--- src/rtl/cpu_wb_arbiter_pkg.sv ---
// cpu_wb_arbiter_pkg: shared core widths and writeback source encoding
package cpu_wb_arbiter_pkg;
   localparam int CPU_XLEN          = 32;
   localparam int CPU_GREG_COUNT    = 32;
   localparam int CPU_GREGIDX_WIDTH = 5;
   localparam int CPU_WB_Q_DEPTH    = 2;
   typedef enum logic [1:0] {SRC_NONE, SRC_LSU, SRC_QUEUE, SRC_ALU} wb_src_e;
endpackage

--- src/rtl/cpu_wb_fifo.sv ---
// cpu_wb_fifo: count-based circular buffer holding deferred ALU {idx,dat} results
module cpu_wb_fifo
   import cpu_wb_arbiter_pkg::*;
#(
   parameter int DEPTH = CPU_WB_Q_DEPTH,
   parameter int XLEN  = CPU_XLEN,
   parameter int IDX_W = CPU_GREGIDX_WIDTH
) (
   input  logic             clk,
   input  logic             reset_n,
   input  logic             push_i,
   input  logic             pop_i,
   input  logic [IDX_W-1:0] idx_i,
   input  logic [XLEN-1:0]  dat_i,
   output logic [IDX_W-1:0] idx_o,
   output logic [XLEN-1:0]  dat_o,
   output logic             full_o,
   output logic             empty_o
);
   localparam int AW = $clog2(DEPTH);
   localparam int CW = AW + 1;
   logic [IDX_W-1:0] idx_mem [DEPTH];
   logic [XLEN-1:0]  dat_mem [DEPTH];
   logic [AW-1:0]    wr_q, wr_d, rd_q, rd_d;
   logic [CW-1:0]    cnt_q, cnt_d;
   // Pointer and occupancy update; simultaneous push and pop keep the count
   always_comb begin
      wr_d  = push_i ? wr_q + AW'(1) : wr_q;
      rd_d  = pop_i ? rd_q + AW'(1) : rd_q;
      cnt_d = (push_i && !pop_i) ? cnt_q + CW'(1) : (pop_i && !push_i) ? cnt_q - CW'(1) : cnt_q;
   end
   // Control state register; reset discards all queued entries
   always_ff @(posedge clk) begin
      if (!reset_n) begin
         wr_q  <= '0;
         rd_q  <= '0;
         cnt_q <= '0;
      end else begin
         wr_q  <= wr_d;
         rd_q  <= rd_d;
         cnt_q <= cnt_d;
      end
   end
   // Entry storage needs no reset since occupancy gates its use
   always_ff @(posedge clk) begin
      if (push_i) begin
         idx_mem[wr_q] <= idx_i;
         dat_mem[wr_q] <= dat_i;
      end
   end
   assign idx_o   = idx_mem[rd_q];
   assign dat_o   = dat_mem[rd_q];
   assign full_o  = cnt_q == CW'(DEPTH);
   assign empty_o = cnt_q == '0;
endmodule

--- src/rtl/cpu_wb_arbiter.sv ---
// cpu_wb_arbiter: merges LSU and ALU results onto the register-file write port and tracks pending writes
module cpu_wb_arbiter
   import cpu_wb_arbiter_pkg::*;
#(
   parameter int XLEN        = CPU_XLEN,
   parameter int GREG_COUNT  = CPU_GREG_COUNT,
   parameter int IDX_W       = CPU_GREGIDX_WIDTH,
   parameter int ALU_Q_DEPTH = CPU_WB_Q_DEPTH
) (
   input  logic             clk,
   input  logic             reset_n,
   input  logic             alu_valid,
   output logic             alu_ready,
   input  logic [IDX_W-1:0] alu_rd_idx,
   input  logic [XLEN-1:0]  alu_dat,
   input  logic             lsu_valid,
   input  logic [IDX_W-1:0] lsu_rd_idx,
   input  logic [XLEN-1:0]  lsu_dat,
   input  logic             iss_valid,
   input  logic [IDX_W-1:0] iss_rd_idx,
   input  logic [IDX_W-1:0] dec_rs1_idx,
   input  logic [IDX_W-1:0] dec_rs2_idx,
   input  logic [IDX_W-1:0] dec_rd_idx,
   output logic             raw_hazard,
   output logic             rd_wen,
   output logic [IDX_W-1:0] rd_idx,
   output logic [XLEN-1:0]  rd_dat
);
   wb_src_e          src;
   logic             alu_acc, q_push, q_pop, q_full, q_empty, sel_valid;
   logic [IDX_W-1:0] q_idx, sel_idx;
   logic [XLEN-1:0]  q_dat, sel_dat;
   logic             rd_wen_q, rd_wen_d;
   logic [IDX_W-1:0] rd_idx_q, rd_idx_d;
   logic [XLEN-1:0]  rd_dat_q, rd_dat_d;
   logic [GREG_COUNT-1:0] pend_q, pend_d;
   cpu_wb_fifo #(.DEPTH(ALU_Q_DEPTH), .XLEN(XLEN), .IDX_W(IDX_W)) u_fifo (
      .clk     (clk),
      .reset_n (reset_n),
      .push_i  (q_push),
      .pop_i   (q_pop),
      .idx_i   (alu_rd_idx),
      .dat_i   (alu_dat),
      .idx_o   (q_idx),
      .dat_o   (q_dat),
      .full_o  (q_full),
      .empty_o (q_empty)
   );
   assign alu_ready = !q_full;
   assign alu_acc   = alu_valid && alu_ready;
   // Pick LSU first, then the oldest queued ALU result, else bypass the queue with the live ALU result
   always_comb begin
      src       = lsu_valid ? SRC_LSU : !q_empty ? SRC_QUEUE : alu_acc ? SRC_ALU : SRC_NONE;
      sel_valid = src != SRC_NONE;
      sel_idx   = src == SRC_LSU ? lsu_rd_idx : src == SRC_QUEUE ? q_idx : alu_rd_idx;
      sel_dat   = src == SRC_LSU ? lsu_dat : src == SRC_QUEUE ? q_dat : alu_dat;
      q_push    = alu_acc && src != SRC_ALU;
      q_pop     = src == SRC_QUEUE;
      rd_wen_d  = sel_valid && sel_idx != '0;
      rd_idx_d  = sel_valid ? sel_idx : rd_idx_q;
      rd_dat_d  = sel_valid ? sel_dat : rd_dat_q;
   end
   // Scoreboard next state: issue sets, writeback clears, set wins on collision, x0 never pending
   always_comb begin
      pend_d = '0;
      for (int i = 1; i < GREG_COUNT; i++)
         pend_d[i] = (iss_valid && iss_rd_idx == IDX_W'(i)) || (pend_q[i] && !(sel_valid && sel_idx == IDX_W'(i)));
   end
   // Writeback port and scoreboard registers
   always_ff @(posedge clk) begin
      if (!reset_n) begin
         rd_wen_q <= 1'b0;
         rd_idx_q <= '0;
         rd_dat_q <= '0;
         pend_q   <= '0;
      end else begin
         rd_wen_q <= rd_wen_d;
         rd_idx_q <= rd_idx_d;
         rd_dat_q <= rd_dat_d;
         pend_q   <= pend_d;
      end
   end
   assign rd_wen     = rd_wen_q;
   assign rd_idx     = rd_idx_q;
   assign rd_dat     = rd_dat_q;
   assign raw_hazard = pend_q[dec_rs1_idx] | pend_q[dec_rs2_idx] | pend_q[dec_rd_idx];
   a_no_dual_dest: assert property (@(posedge clk) disable iff (!reset_n)
      !(lsu_valid && alu_acc && lsu_rd_idx == alu_rd_idx && lsu_rd_idx != '0));
endmodule

--- config.mk ---
export PLATFORM = ihp-sg13g2
export DESIGN_NAME = cpu_wb_arbiter
export DESIGN_NICKNAME = d
export VERILOG_FILES = /design/src/rtl/cpu_wb_arbiter_pkg.sv /design/src/rtl/cpu_wb_fifo.sv /design/src/rtl/cpu_wb_arbiter.sv
export SDC_FILE = /design/constraint.sdc
export NUM_CORES = 1
export LEC_CHECK = 0
export ABC_CLOCK_PERIOD_IN_PS = 1710
export BUFFER_PORTS_ARGS = -buffer_cell sg13g2_buf_4
export CORE_MARGIN = 35
export CORE_UTILIZATION = 50
export CTS_CLUSTER_SIZE = 6
export DETAILED_ROUTE_END_ITERATION = 7
export PLACE_DENSITY = 0.78
export SYNTH_ARGS = -nofsm -noshare
export SYNTH_HDL_FRONTEND = slang
export SYNTH_HIERARCHICAL = 1
export SYNTH_SLANG_ARGS = --single-unit
--- constraint.sdc ---
create_clock -name clk -period 1.71 [get_ports clk]
set_input_delay 0.171 -clock clk [delete_from_list [all_inputs] [get_ports clk]]
set_output_delay 0.171 -clock clk [all_outputs]
set_load 0.1 [all_outputs]
Word-level counts from Yosys, hierarchy flattened
Memories as Yosys holds them, arrays and structs flattened. A register that Yosys moved wholly into a read port is not among the register bits.
Cells that the tools add are included.
{"block": "totals", "ramBits": 74, "reg_bits": 74, "n_memories": 2, "out_inout_bits": 40}
{"memory": "u_fifo.dat_mem", "words": 2, "word_bits": 32, "rd": 1, "rd_clocked_by_memory_dff": 1, "write_ports": 1, "line_no": "cpu_wb_fifo.sv:23", "source": "logic [XLEN-1:0] dat_mem [DEPTH];"}
{"memory": "u_fifo.idx_mem", "words": 2, "word_bits": 5, "rd": 1, "rd_clocked_by_memory_dff": 1, "write_ports": 1, "line_no": "cpu_wb_fifo.sv:22", "source": "logic [IDX_W-1:0] idx_mem [DEPTH];"}
{"block": "classes", "n_eq_ne": 66, "n_lt_le_gt_ge": 3, "addsub": 4, "n_bitwise": 2, "n_reduce_logical": 167, "n_mux": 21}
{"cell": "5-bit == test (second input constant)", "count": 32}
{"cell": "1-bit logical AND", "count": 98}
{"cell": "5-bit by 4-bit == test with 1-bit output (second input constant)", "count": 16}
{"cell": "32-bit 2-to-1 mux", "count": 2}
{"cell": "5-bit by 3-bit == test with 1-bit output (second input constant)", "count": 8}
{"cell": "1-bit logical NOT", "count": 34}
{"cell": "1-bit logical OR", "count": 31}
{"cell": "5-bit by 2-bit == test with 1-bit output (second input constant)", "count": 4}
{"cell": "5-bit by 6-bit less-than comparator with 1-bit output (second input constant)", "count": 3}
{"cell": "1-bit binary-select mux with 5-bit select", "count": 3}
{"cell": "5-bit by 1-bit == test with 1-bit output (second input constant)", "count": 2}
{"cell": "2-bit 2-to-1 mux", "count": 5}
{"cell": "5-bit 2-to-1 mux", "count": 2}
{"cell": "1-bit 2-to-1 mux", "count": 9}
{"cell": "5-bit nonzero test", "count": 1}
{"cell": "2-bit == test (second input constant)", "count": 2}
{"cell": "2-bit nonzero test", "count": 2}
{"cell": "1-bit adder (second input constant)", "count": 2}
{"cell": "2-bit by 1-bit adder with 2-bit output (second input constant)", "count": 1}
{"cell": "2-bit by 1-bit == test with 1-bit output (second input constant)", "count": 1}
{"cell": "2-bit logical NOT", "count": 1}
{"cell": "2-bit != test (second input constant)", "count": 1}
{"cell": "1-bit OR", "count": 2}
{"cell": "2-bit by 1-bit subtractor with 2-bit output (second input constant)", "count": 1}

Logic depth before layout (Yosys ltp)
Gate-level depths: netlist of run 1.
{"block": "depth", "depth_word": 14, "depth_mapped": 11, "depth_no_buf": 6}

Hierarchy
Netlist of run 1, hierarchy kept.
{"mod": "cpu_wb_arbiter", "area_per_inst_um2": 8589.3, "n_inst": 1, "cells_per_inst": 587}
{"mod": "cpu_wb_fifo", "area_per_inst_um2": 6499.1, "n_inst": 1, "cells_per_inst": 222}

Worst setup path before layout of run 1
Ideal clock, no wire load.
{"block": "synth_path", "path_type": "input to output", "from": "input port dec_rs2_idx[1]", "to": "output port raw_hazard", "path_stages": 6, "t_arrival_ps": 1761, "t_required_ps": 1539, "slack_ps": -222, "n_path_buf": 1, "path_cell_list": "buf_2 mux2_1 mux4_1 nand3_1 and4_1 nand4_1"}
{"block": "synth_between", "elab_chain_cells": 4}
{"element": "start: declaration", "line_no": "cpu_wb_arbiter.sv:22", "source": "input logic [IDX_W-1:0] dec_rs2_idx,"}
{"element": "1-bit binary-select mux with 5-bit select", "line_no": "cpu_wb_arbiter.sv:86", "source": "assign raw_hazard = pend_q[dec_rs1_idx] | pend_q[dec_rs2_idx] | pend_q[dec_rd_idx];"}
{"element": "1-bit 2-to-1 mux (implied by the code)", "line_no": "cpu_wb_arbiter.sv:86"}
{"element": "1-bit OR (2 in a row)", "line_no": "cpu_wb_arbiter.sv:86"}
{"element": "end: declaration", "line_no": "cpu_wb_arbiter.sv:24", "source": "output logic raw_hazard,"}
Every way passes these cells. The select of a mux whose other input is x is not followed.

Final worst setup path of run 1
{"block": "layout_path", "from": "register u_fifo.cnt_q[0]", "to": "register pend_q[6]"}
{"block": "layout_between", "word_cells_on_any_way": 17, "cone_classes": "eq/ne (4); mux (5); reduce/logical (8)"}
{"element": "start: declaration", "line_no": "cpu_wb_fifo.sv:25", "source": "logic [CW-1:0] cnt_q, cnt_d;"}
{"element": "start signal: assignment", "line_no": "cpu_wb_fifo.sv:41", "source": "cnt_q <= cnt_d;"}
{"element": "2-bit logical NOT *", "line_no": "cpu_wb_fifo.sv:54", "source": "assign empty_o = cnt_q == '0;"}
{"element": "net q_empty", "line_no": "cpu_wb_arbiter.sv:30", "source": "logic alu_acc, q_push, q_pop, q_full, q_empty, sel_valid;"}
{"element": "2-bit 2-to-1 mux * (2 in a row)", "line_no": "cpu_wb_arbiter.sv:53", "source": "src = lsu_valid ? SRC_LSU : !q_empty ? SRC_QUEUE : alu_acc ? SRC_ALU : SRC_NONE;"}
{"element": "2-bit == test", "line_no": "cpu_wb_arbiter.sv:55", "source": "sel_idx = src == SRC_LSU ? lsu_rd_idx : src == SRC_QUEUE ? q_idx : alu_rd_idx;"}
{"element": "5-bit 2-to-1 mux (2 in a row)", "line_no": "cpu_wb_arbiter.sv:55"}
{"element": "5-bit by 3-bit == test with 1-bit output", "line_no": "cpu_wb_arbiter.sv:67", "source": "pend_d[i] = (iss_valid && iss_rd_idx == IDX_W'(i)) || (pend_q[i] && !(sel_valid && sel_idx == IDX_W'(i)));"}
{"element": "1-bit logical AND *", "line_no": "cpu_wb_arbiter.sv:67"}
{"element": "1-bit logical NOT *", "line_no": "cpu_wb_arbiter.sv:67"}
{"element": "1-bit logical AND *", "line_no": "cpu_wb_arbiter.sv:67"}
{"element": "1-bit logical OR *", "line_no": "cpu_wb_arbiter.sv:67"}
{"element": "end signal: assignment", "line_no": "cpu_wb_arbiter.sv:80", "source": "pend_q <= pend_d;"}
{"element": "end: declaration", "line_no": "cpu_wb_arbiter.sv:36", "source": "logic [GREG_COUNT-1:0] pend_q, pend_d;"}
The timed path passes the listed nets; every way through them passes the cells marked *.
A chain may end at the register's enable or synchronous reset.

==> metrics.md, run 1 <==
| Metric | Value |
|---|---|
| Metal2 WL | 18.53 mm |
| Leakage | 741.0 nW |
| Max Clk Rate | 605.7 MHz |
| Reg2Reg Depth | 7 |
| Worst-skew pair later-pin latency | 370 ps |
| Post-synthesis cell area | 15090 um^2 |
| GRT Residual Overflow | 0 |
| Hold Fails Final Rpt | 0 |
| CTS tree | built |
| Initial Util | 51.19% |
| Worst R2R End | pend_q[6] |
| Detail Route Antenna Nets | 0 |
| Total GRT Usage | 7.678% |
| # setup viols final | 0 |
| Top-count cell post-synth | dfrbpq_1 |
| Fin nets | 1297 |
| Wire per inst | 28.34 um |
| Syn Inst Count | 809 |
| Violated checks | max-fanout violations |
| Crit path required time | 1950 ps |
| Sink Count | 148 |
| Vias in the first global route | 7407 |
| Reg2Reg Launch Point | u_fifo/cnt_q[0] |
| Die Y | 243.7 um |
| Slowest-stage cell, CP | nand2b_1 |
| Count of input and output buffers | 138 |
| Post-synth top area share | 48.05% |
| Max stage delay on crit path | 300 ps |
| Power Density | 749.2 nW/um^2 |
| Ys flop type | dfrbpq_1 |
| Metal4 wire len | 927 um |
| TAP cells | 0 |
| Worst reg-to-reg setup slack | 60 ps |
| Vias | 6941 |
| Critical-path cell list | nor2_1 > buf_1 > mux2_1 > mux2_1 > nand2b_1 > o21ai_1 > a21oi_1 |
| Synth area leader | dfrbpq_1 |
| Placement Rows | 45 |
| Clock skew | 7.987 ps |
| Max Cap Viol | 0 |
| Final wirelength | 34.24 mm |
| Status | complete, but fails checks |
| Clk pin slew, worst setup/hold paths | 30 ps |
| Die X | 243.7 um |
| First-pass GRT wire length | 51.95 mm |
| Initial drt markers | 372 |
| Initial antenna violation count | 0 |
| Critical path arrival | 1890 ps |
| Post-synthesis sequential area ratio | 48.05% |
| # diodes | 0 |
| List of most frequent post-synthesis cells | dfrbpq_1, mux2_1, nand2_1 |
| Final worst path period share | 96.55% |
| IO Pins | 139 |
| Final max-slew violation count | 0 |
| Vias per std cell | 5.746 |
| Largest net degree at the start of global routing | 17 |
| Worst Setup End Kind | register |
| Area grow syn2layout | 34.04% |
| Max-fanout violation count | 1 |
| Mapped Avg Cell Area | 18.65 um^2 |
| Core Util, Final | 68.62% |
| VDD IR max | 0.009804 V |
| CTS buffer count | 49 |
| CP most frequent cell | mux2_1 |
| TritonRoute pass-1 iters | 4 |
| Synthesis Warnings | 4 |
| Share of cells above drive strength 1 | 18.13% |
| Worst Tran Pin Value | 388.6 ps |
| Crit. Startpoint | u_fifo/cnt_q[0] |
| DRC | 0 |
| Hold endpoint | rd_dat[17] |
| Distinct cells, synth | 35 |
| Root Driver | buf_8 |
| Kind of critical path | register to register |
| Hold Path Depth | 5 |
| GP Congestion | 0.5396 |
| DP HPWL | 27.04 mm |
| Metal3 wire length | 14.78 mm |
| Die area | 59400 um^2 |
| Core Area | 29470 um^2 |
| H-tree depth | 5 |
| Hold Path Origin | lsu_dat[17] |
| Total chip power | 15.15 mW |
| Clock Path Buffers | 3 |
| Post-synthesis register bit count | 148 |
| Startpoint Class | register |
| Top cells by area, synth | dfrbpq_1, mux2_1, a21oi_1 |
| Worst-path fanout max | 8 |
| Worst slew margin | 84.50% |
| Hold Crit Class | input port to register |
| RSZ-0062 raised after global routing | yes |
| Min Tclk post-route | 1651 ps |
==> layout by cell type (no fill, tap or decap), types with 10 or more instances in the layout <==
cell / instances
nor2_1: 13
buf_16: 16
a21oi_1: 102
buf_1: 61
dlygate4sd3_1: 38
tiehi: 148
nor2b_1: 43
buf_8: 35
dfrbpq_1: 148
mux4_1: 19
mux2_1: 126
nand3_1: 43
inv_1: 22
nand2_1: 107
buf_4: 147
o21ai_1: 65
buf_2: 10
==> flip-flops by register name, summed over array words and instances (netlist names), named ones only <==
register        cells
u_fifo/cnt_q        2
u_fifo/dat_mem     64
pend_q             31
rd_wen              1
rd_dat             32
u_fifo/idx_mem     10
u_fifo/rd_q         1
rd_idx              5
u_fifo/wr_q         1
==> through the flow <==
step | instance area, um^2 | setup slack (ps) | hold WS [ps] | setup TNS, ps | std cells
3_5_place_dp | 17970 | 86.59 | 289.6 | 0 | 1105
5_1_grt | 20230 | -57.61 | 34.09 | -577.9 | 1208
4_1_cts | 20160 | 61.75 | 36.00 | 0 | 1204
6_report | 20230 | 59.02 | 62.07 | 0 | 1208
3_3_place_gp | 17970 | 160.4 | 287.2 | 0 | 1105
2_1_floorplan | 16280 | -51.60 | 253.0 | -51.60 | 955
==> metal layers <==
metal	GRT usage [%]	share of wire [%]	up-vias
Metal4	0	2.7	0
Metal5	0	0	-
Metal2	19.62	54	3174
Metal1	-	-	3639
Metal3	11.89	43	128
==> worst max path at each step <==
stage	slack, ps	endpoint
3_5_place_dp	90	pend_q[22]
3_3_place_gp	160	pend_q[23]
5_1_grt	-60	pend_q[6]
2_1_floorplan	-50	raw_hazard
4_1_cts	60	pend_q[6]
6_report	60	pend_q[6]
==> critical path, delay by kind of cell (launching register included) <==
family / cells / cell delay (ps)
buf+inv: 1 / 220
mux: 2 / 380
simple gates: 2 / 460
flops: 1 / 210
compound gates: 2 / 260
==> repair_timing <==
action | in CTS | in global routing
hold buffers | 38 | 0
resized for setup | 0 | 3
endpoints found under the setup margin | 0 | 29
setup buffers | 0 | 4
endpoints found under the hold margin | 70 | 0
==> cell type report <==
| type | count | area [um^2] |
|---|---|---|
| fillers | 1341 | 9250 |
| inverters | 12 | 72.58 |
| clock buffers | 49 | 1504 |
| clock inverters | 12 | 65.32 |
| tie cells | 148 | 1074 |
| multi-input cells | 581 | 6924 |
| repair buffers | 258 | 3335 |
| flip-flops and latches | 148 | 7250 |
==> report_power, final <==
| part | total, mW | internal (mW) | switching, mW |
|---|---|---|---|
| sequential | 6.61 | 6.22 | 0.385 |
| clock | 4.04 | 2.79 | 1.24 |
| combinational | 4.51 | 2.17 | 2.34 |
| total | 15.2 | 11.2 | 3.97 |
==> logic make-up (layout without fill, tap and decap cells) <==
group,after synthesis,after routing,synth area share (%)
flops,148,148,48.05
other cells,2,148,0.09620
compound gates,175,175,10.73
simple gates,250,250,13.90
mux,152,152,20.88
buf+inv,78,331,5.964
xor+xnor,4,4,0.3848
Note: power is estimated with default switching activity, not from simulation.
==> run 2: changes to the inputs <==
Settings changed: ABC_AREA set to 1, ABC_CLOCK_PERIOD_IN_PS 1710 to 2100, CTS_CLUSTER_DIAMETER set to 150.
Clock period 1.71 ns to 2.1 ns, I/O delays scaled along.
==> run 2 against run 1 <==
Against the previous run: the flow still finishes with violations (max-fanout violations); cell area down 3.6%; global-route usage up 0.44 points; routed wire length up 5.8%; largest cell class unchanged; setup slack better by 330 ps; hold slack worse by 26 ps; critical endpoint is now u_fifo/dat_mem[1][18]; largest power group unchanged.
==> metrics.md, run 2 <==
| Metric | Value |
|---|---|
| CTS buffer count | 49 (unchanged) |
| # setup viols final | 0 (unchanged) |
| Clk pin slew, worst setup/hold paths | 30 ps (about the same) |
| TAP cells | 0 (unchanged) |
| Top cells by area, synth | dfrbpq_1, nand2_1, o21ai_1 |
| Worst Tran Pin Value | 411.1 ps (+22.47 ps) |
| Die area | 58900 um^2 (-0.84%) |
| Final non-filler cell area | 19490 um^2 (-3.6%) |
| Power Density | 593.0 nW/um^2 (-21%) |
| DRC | 0 (unchanged) |
| GRT Residual Overflow | 0 (unchanged) |
| Status | complete, but fails checks |
| Worst-path fanout max | 8 (unchanged) |
| Count of input and output buffers | 138 (unchanged) |
| CTS Hold Bufs | 0 (-100%) |
| Metal4 wire len | 1.447 mm (+56%) |
| Worst reg-to-reg setup slack | 390 ps (+330 ps) |
| Placement Rows | 44 (-2.2%) |
| Vias | 7860 (+13%) |
| Hold Fails Final Rpt | 0 (unchanged) |
| Mapped Avg Cell Area | 14.84 um^2 (-20%) |
| Most common cell after layout, fill and taps aside | nand2_1 |
| Post-synthesis register bit count | 148 (unchanged) |
| Commonest cells after routing, fill and taps aside | nand2_1, o21ai_1, dfrbpq_1, tiehi, buf_4 |
| H-tree depth | 5 (unchanged) |
| Post-route setup slack | 391.4 ps (+332.4 ps) |
| Clock Path Buffers | 3 (unchanged) |
| Synth area leader | dfrbpq_1 |
| Area grow syn2layout | 30.73% |
| Synthesis Warnings | 4 (unchanged) |
| Metal2 WL | 18.84 mm (+1.7%) |
| Worst-skew pair later-pin latency | 370 ps (about the same) |
| TritonRoute pass-1 iters | 4 (unchanged) |
| Post-synthesis sequential area ratio | 48.63% (+0.58 points) |
| Kind of critical path | register to register |
| Syn Inst Count | 1005 (+24%) |
| Worst Setup End Kind | register |
| First-pass GRT wire length | 55.22 mm (+6.3%) |
| Startpoint Class | register |
| Final wirelength | 36.21 mm (+5.8%) |
| Distinct cells, synth | 26 (-26%) |
| IO Pins | 139 (unchanged) |
| Initial antenna violation count | 0 (unchanged) |
| Hold Path Depth | 3 (-2) |
| Top-count cell post-synth | nand2_1 |
| Fin nets | 1460 (+13%) |
| Vias per std cell | 5.733 (-0.22%) |
| Highest routed metal layer | Metal4 |
| Initial drt markers | 477 (+28%) |
| Reg2Reg Depth | 10 (+3) |
| Ys flop type | dfrbpq_1 |
| VDD IR max | 0.006499 V (-34%) |
| WHS | 35.77 ps (-26.30 ps) |
| RSZ-0062 raised after global routing | no |
| Critical path arrival | 1940 ps (+50 ps) |
| Sink Count | 148 (unchanged) |
| Worst slew margin | 83.61% (-0.90 points) |
| Vias in the first global route | 8126 (+9.7%) |
| Max Cap Viol | 0 (unchanged) |
| Metal3 wire length | 15.92 mm (+7.7%) |
| Root Driver | buf_8 |
| GP Congestion | 0.5487 (+1.7%) |
| Detail Route Antenna Nets | 0 (unchanged) |
| Post-synthesis cell area | 14910 um^2 (-1.2%) |
| Final worst path period share | 81.36% (-15 points) |
| Max-fanout violation count | 1 (unchanged) |
| Hold Crit Class | input port to register |
| Die Y | 242.7 um (-0.42%) |
| Largest net degree at the start of global routing | 17 (unchanged) |
| Max reg flops | 64 (unchanged) |
| Min Tclk post-route | 1709 ps (+57.58 ps) |
| Post-synth top area share | 48.63% (+0.58 points) |
| Setup Buffers After CTS | 0 (unchanged) |
| List of most frequent post-synthesis cells | nand2_1, o21ai_1, dfrbpq_1 |
| Core Area | 28660 um^2 (-2.8%) |
| Total chip power | 11.56 mW (-24%) |
| Total Negative Setup Slacks | 0 ps (unchanged) |
| Crit path required time | 2340 ps (+390 ps) |
| Wire per inst | 26.41 um (-6.8%) |
| Largest register by flop count | u_fifo/dat_mem |
| Dpl ws | 408.5 ps (+321.9 ps) |
| Die X | 242.7 um (-0.42%) |
| Leakage | 698.1 nW (-5.8%) |
| Initial Util | 52.03% (+0.83 points) |
| Clock skew | 7.787 ps (-0.1999 ps) |
| Area of placed instances | 17920 um^2 (-0.27%) |
| Final max-slew violation count | 0 (unchanged) |
| Max Clk Rate | 585.3 MHz (-3.4%) |
| Post-CTS resize count | 0 (unchanged) |
| DP HPWL | 28.56 mm (+5.6%) |
| CTS tree | built |
| Share of cells above drive strength 1 | 16.34% (-1.8 points) |
| Total GRT Usage | 8.118% (+0.44 points) |
| # diodes | 0 (unchanged) |
| Violated checks | max-fanout violations |
run 2: cell types whose count changed in the layout (fill, tap and decap cells not counted), moves of 35 or more:
cell / previous run / this run
nand2_1: 107 / 210
mux2_1: 126 / 37
o21ai_1: 65 / 150
nand3_1: 43 / 124
inv_1: 22 / 91
dlygate4sd3_1: 38 / 0
nor2b_1: 43 / 8
run 2: metal layers:
metal / track usage (%) / vias up
Metal1: - / 4088
Metal2: 20.18 / 3536
Metal3: 12.92 / 236
Metal4: 0.1101 / 0
Metal5: 0 / -
run 2: kinds of logic (layout without fill, tap and decap cells):
| family | Yosys count | count (layout) | synth area share (%) |
|---|---|---|---|
| XOR/XNOR | 2 | 2 | 0.1947 |
| other | 2 | 148 | 0.09736 |
| buffers and inverters | 156 | 376 | 8.080 |
| flip-flops | 148 | 148 | 48.63 |
| multiplexers | 37 | 37 | 4.503 |
| AO/OA/AOI/OAI | 277 | 277 | 17.71 |
| AND/OR/NAND/NOR | 383 | 383 | 20.79 |
run 2: cell type report:
type	instances	area [um^2]
Timing Repair Buffer	226	2644
Clock buffer	49	1504
Fill cell	1447	9168
Clock inverter	12	65.32
Sequential cell	148	7250
Tie cell	148	1074
Inverter	89	513.5
Multi-Input combinational cell	699	6441
run 2: worst paths after layout:
| check | endpoint | start |
|---|---|---|
| setup / recovery | u_fifo/dat_mem[1][18] | u_fifo/cnt_q[0] |
| hold / removal | u_fifo/dat_mem[1][11] | alu_dat[11] |
| setup reg to reg | u_fifo/dat_mem[1][18] | u_fifo/cnt_q[0] |
| hold reg to reg | u_fifo/dat_mem[1][7] | u_fifo/dat_mem[1][7] |
run 2: where the power goes:
part           internal (mW)  total, mW  switching [mW]
combinational          0.994       2.87            1.88
clock                   2.27       3.28            1.01
sequential              5.08       5.41           0.331
total                   8.34       11.6            3.22
run 2: per-stage QoR:
step / std cells / util (%)
final: 1371 / 68.01
after global placement: 1310 / 62.53
after CTS: 1371 / 68.01
after global routing: 1371 / 68.01
after floorplan: 1151 / -
after detailed placement: 1310 / 62.53
run 2: worst max-delay path, stage by stage, from the launching register on:
cell	delay, ps
dfrbpq_1	210
nor2_1	130
inv_2	50
nor2_2	140
buf_1	220
nor2_1	150
nand2_1	160
buf_1	200
buf_1	200
nand2_1	80
o21ai_1	50
==> run 3: changes to the inputs <==
Settings changed: ABC_CLOCK_PERIOD_IN_PS 2100 to 1750.
Clock period 2.1 ns to 1.75 ns, I/O delays scaled along.
==> run 3 against run 2 <==
Against the previous run: the run still ends with max-fanout violations unresolved; core utilization is 1.9 points higher; clock power grew 20%; register-to-register slack worse by 210 ps; via count up 1.7%; first-iteration DRC count is 1.5% lower; sequential power rose by 20%; final cell count increased by 2.2%; hold slack got worse by 21 ps; total power rose by 21%; maximum frequency up 8.8%; clock skew fell by 1.8 ps; clock-buffer cell count stayed put.
==> metrics.md, run 3 (same netlist as run 2, synthesis figures left out) <==
| Metric | Value |
|---|---|
| Vias | 7995 (+1.7%) |
| Placed Cells incl. Taps | 1308 (-0.15%) |
| Max Clk Rate | 636.6 MHz (+8.8%) |
| Max Cap Viol | 0 (unchanged) |
| Clock Path Buffers | 3 (unchanged) |
| GRT Residual Overflow | 0 (unchanged) |
| Crit. Startpoint | u_fifo/cnt_q[0] |
| Worst Setup EP | pend_q[1] |
| Status | complete, but fails checks |
| Reg2Reg Depth | 10 (unchanged) |
| Placement Rows | 44 (unchanged) |
| Sink Count | 148 (unchanged) |
| Critical path arrival | 1810 ps (-130 ps) |
| Worst Setup End Kind | register |
| Post-route insts no fill | 1401 (+2.2%) |
| Violated checks | max-fanout violations |
| Max-fanout violation count | 1 (unchanged) |
| Total GRT Usage | 8.180% (+0.062 points) |
| Dpl ws | 215.4 ps (-193.1 ps) |
| RSZ-0062 raised after global routing | no |
| Worst Tran Pin Value | 429.4 ps (+18.36 ps) |
| Crit path required time | 1980 ps (-360 ps) |
| Initial Util | 52.03% (unchanged) |
| Share of cells above drive strength 1 | 16.56% (+0.22 points) |
| Total Negative Setup Slacks | 0 ps (unchanged) |
| Final worst path period share | 89.77% (+8.4 points) |
| Initial drt markers | 470 (-1.5%) |
| Worst reg-to-reg setup slack | 180 ps (-210 ps) |
| Core Area | 28660 um^2 (unchanged) |
| Most common cell after layout, fill and taps aside | nand2_1 |
| Reg2Reg Launch Point | u_fifo/cnt_q[0] |
| Die Y | 242.7 um (unchanged) |
| DRC | 0 (unchanged) |
| Count of input and output buffers | 138 (unchanged) |
| Vias per std cell | 5.707 (-0.46%) |
| Root Driver | buf_8 |
| Worst slew margin | 82.87% (-0.73 points) |
| VDD IR max | 0.01534 V (+140%) |
| Detail Route Antenna Nets | 0 (unchanged) |
| Die area | 58900 um^2 (unchanged) |
| Kind of critical path | register to register |
| Initial antenna violation count | 0 (unchanged) |
| Max reg flops | 64 (unchanged) |
| IO Pins | 139 (unchanged) |
| Clk pin slew, worst setup/hold paths | 30 ps (about the same) |
| Worst-skew pair later-pin latency | 370 ps (about the same) |
| Final wirelength | 36.85 mm (+1.8%) |
| CTS tree | built |
| Largest net degree at the start of global routing | 17 (unchanged) |
| Clock skew | 6.030 ps (-1.757 ps) |
| Hold Crit Class | input port to register |
| Worst R2R End | pend_q[1] |
| Power Density | 695.5 nW/um^2 (+17%) |
| Setup Buffers After CTS | 0 (unchanged) |
| Area grow syn2layout | 34.36% |
| Min Tclk post-route | 1571 ps (-137.6 ps) |
| Post-route setup slack | 179.1 ps (-212.4 ps) |
| DP HPWL | 28.60 mm (+0.11%) |
| Final max-slew violation count | 0 (unchanged) |
| Largest register by flop count | u_fifo/dat_mem |
| Wire per inst | 26.30 um (-0.41%) |
| Worst-path fanout max | 8 (unchanged) |
| # fillers | 1365 (-5.7%) |
| TritonRoute pass-1 iters | 4 (unchanged) |
| Startpoint Class | register |
| Commonest cells after routing, fill and taps aside | nand2_1, o21ai_1, dfrbpq_1, tiehi, buf_4 |
| Fin nets | 1490 (+2.1%) |
| CTS buffer count | 49 (unchanged) |
| First-pass GRT wire length | 55.44 mm (+0.41%) |
| # setup viols final | 0 (unchanged) |
| # diodes | 0 (unchanged) |
| Hold Fails Final Rpt | 0 (unchanged) |
| H-tree depth | 5 (unchanged) |
| Leakage | 685.2 nW (-1.8%) |
| Die X | 242.7 um (unchanged) |
| Vias in the first global route | 8035 (-1.1%) |
| TAP cells | 0 (unchanged) |
| GP Congestion | 0.5422 (-1.2%) |
[run 3: per-layer routing]
layer   up-vias  track usage, %  wire length [um]
Metal4        7          0.1614              1420
Metal1     4147               -                 -
Metal3      241           12.81             15790
Metal5        -               0                63
Metal2     3600           20.55             19570
[run 3: repair_timing]
item / 4_1_cts / 5_1_grt
hold buffers: 28 / 4
endpoints found under the hold margin: 45 / 4
gates resized for setup: 0 / 0
setup endpoints to repair: 0 / 0
[run 3: final cells by class]
type,instances,area [um^2],share of cell area (%)
clock buffers,49,1504,7.508
clock inverters,12,65.32,0.3260
inverters,89,513.5,2.563
multi-input cells,699,6441,32.15
flip-flops and latches,148,7250,36.19
tie cells,148,1074,5.361
repair buffers,256,3186,15.90
[run 3: stage by stage]
| stage | area (um^2) | hold slack [ps] | total power, mW | utilization, % |
|---|---|---|---|---|
| after floorplan | 15970 | 260.8 | 8.971 | - |
| after global placement | 17940 | 276.7 | 9.851 | 62.60 |
| after detailed placement | 17940 | 281.3 | 9.954 | 62.60 |
| after CTS | 19970 | 0.3406 | 13.95 | 69.68 |
| after global routing | 20030 | 3.183 | 14.50 | 69.90 |
| final | 20030 | 14.92 | 13.93 | 69.90 |
[run 3: worst max-delay path, stage by stage, from the launching register on]
cell and delay [ps]:
dfrbpq_1 210, nor2_1 130, inv_2 50, nor2_2 150, nand2_1 270, inv_2 130, nor2_2 110, buf_1 170
nand3_1 80, nand2_1 60, a21oi_1 80
[run 3: worst min-delay path by stage]
| stage | from | slack [ps] | cells after the start | end |
|---|---|---|---|---|
| finish | alu_dat[15] | 10 | 3 | u_fifo/dat_mem[1][15] |
| detailed placement | u_fifo/dat_mem[0][28] | 280 | 2 | u_fifo/dat_mem[0][28] |
| global placement | u_fifo/dat_mem[0][28] | 280 | 2 | u_fifo/dat_mem[0][28] |
| CTS | lsu_dat[19] | 0.3 | 3 | rd_dat[19] |
| global route | alu_dat[15] | 3 | 3 | u_fifo/dat_mem[0][15] |
| floorplan | reset_n | 260 | 2 | u_fifo/cnt_q[1] |
[run 3: where the power goes]
| group | switching, mW | internal [mW] | total (mW) |
|---|---|---|---|
| registers | 0.395 | 6.09 | 6.49 |
| logic | 2.28 | 1.24 | 3.52 |
| clock network | 1.19 | 2.73 | 3.92 |
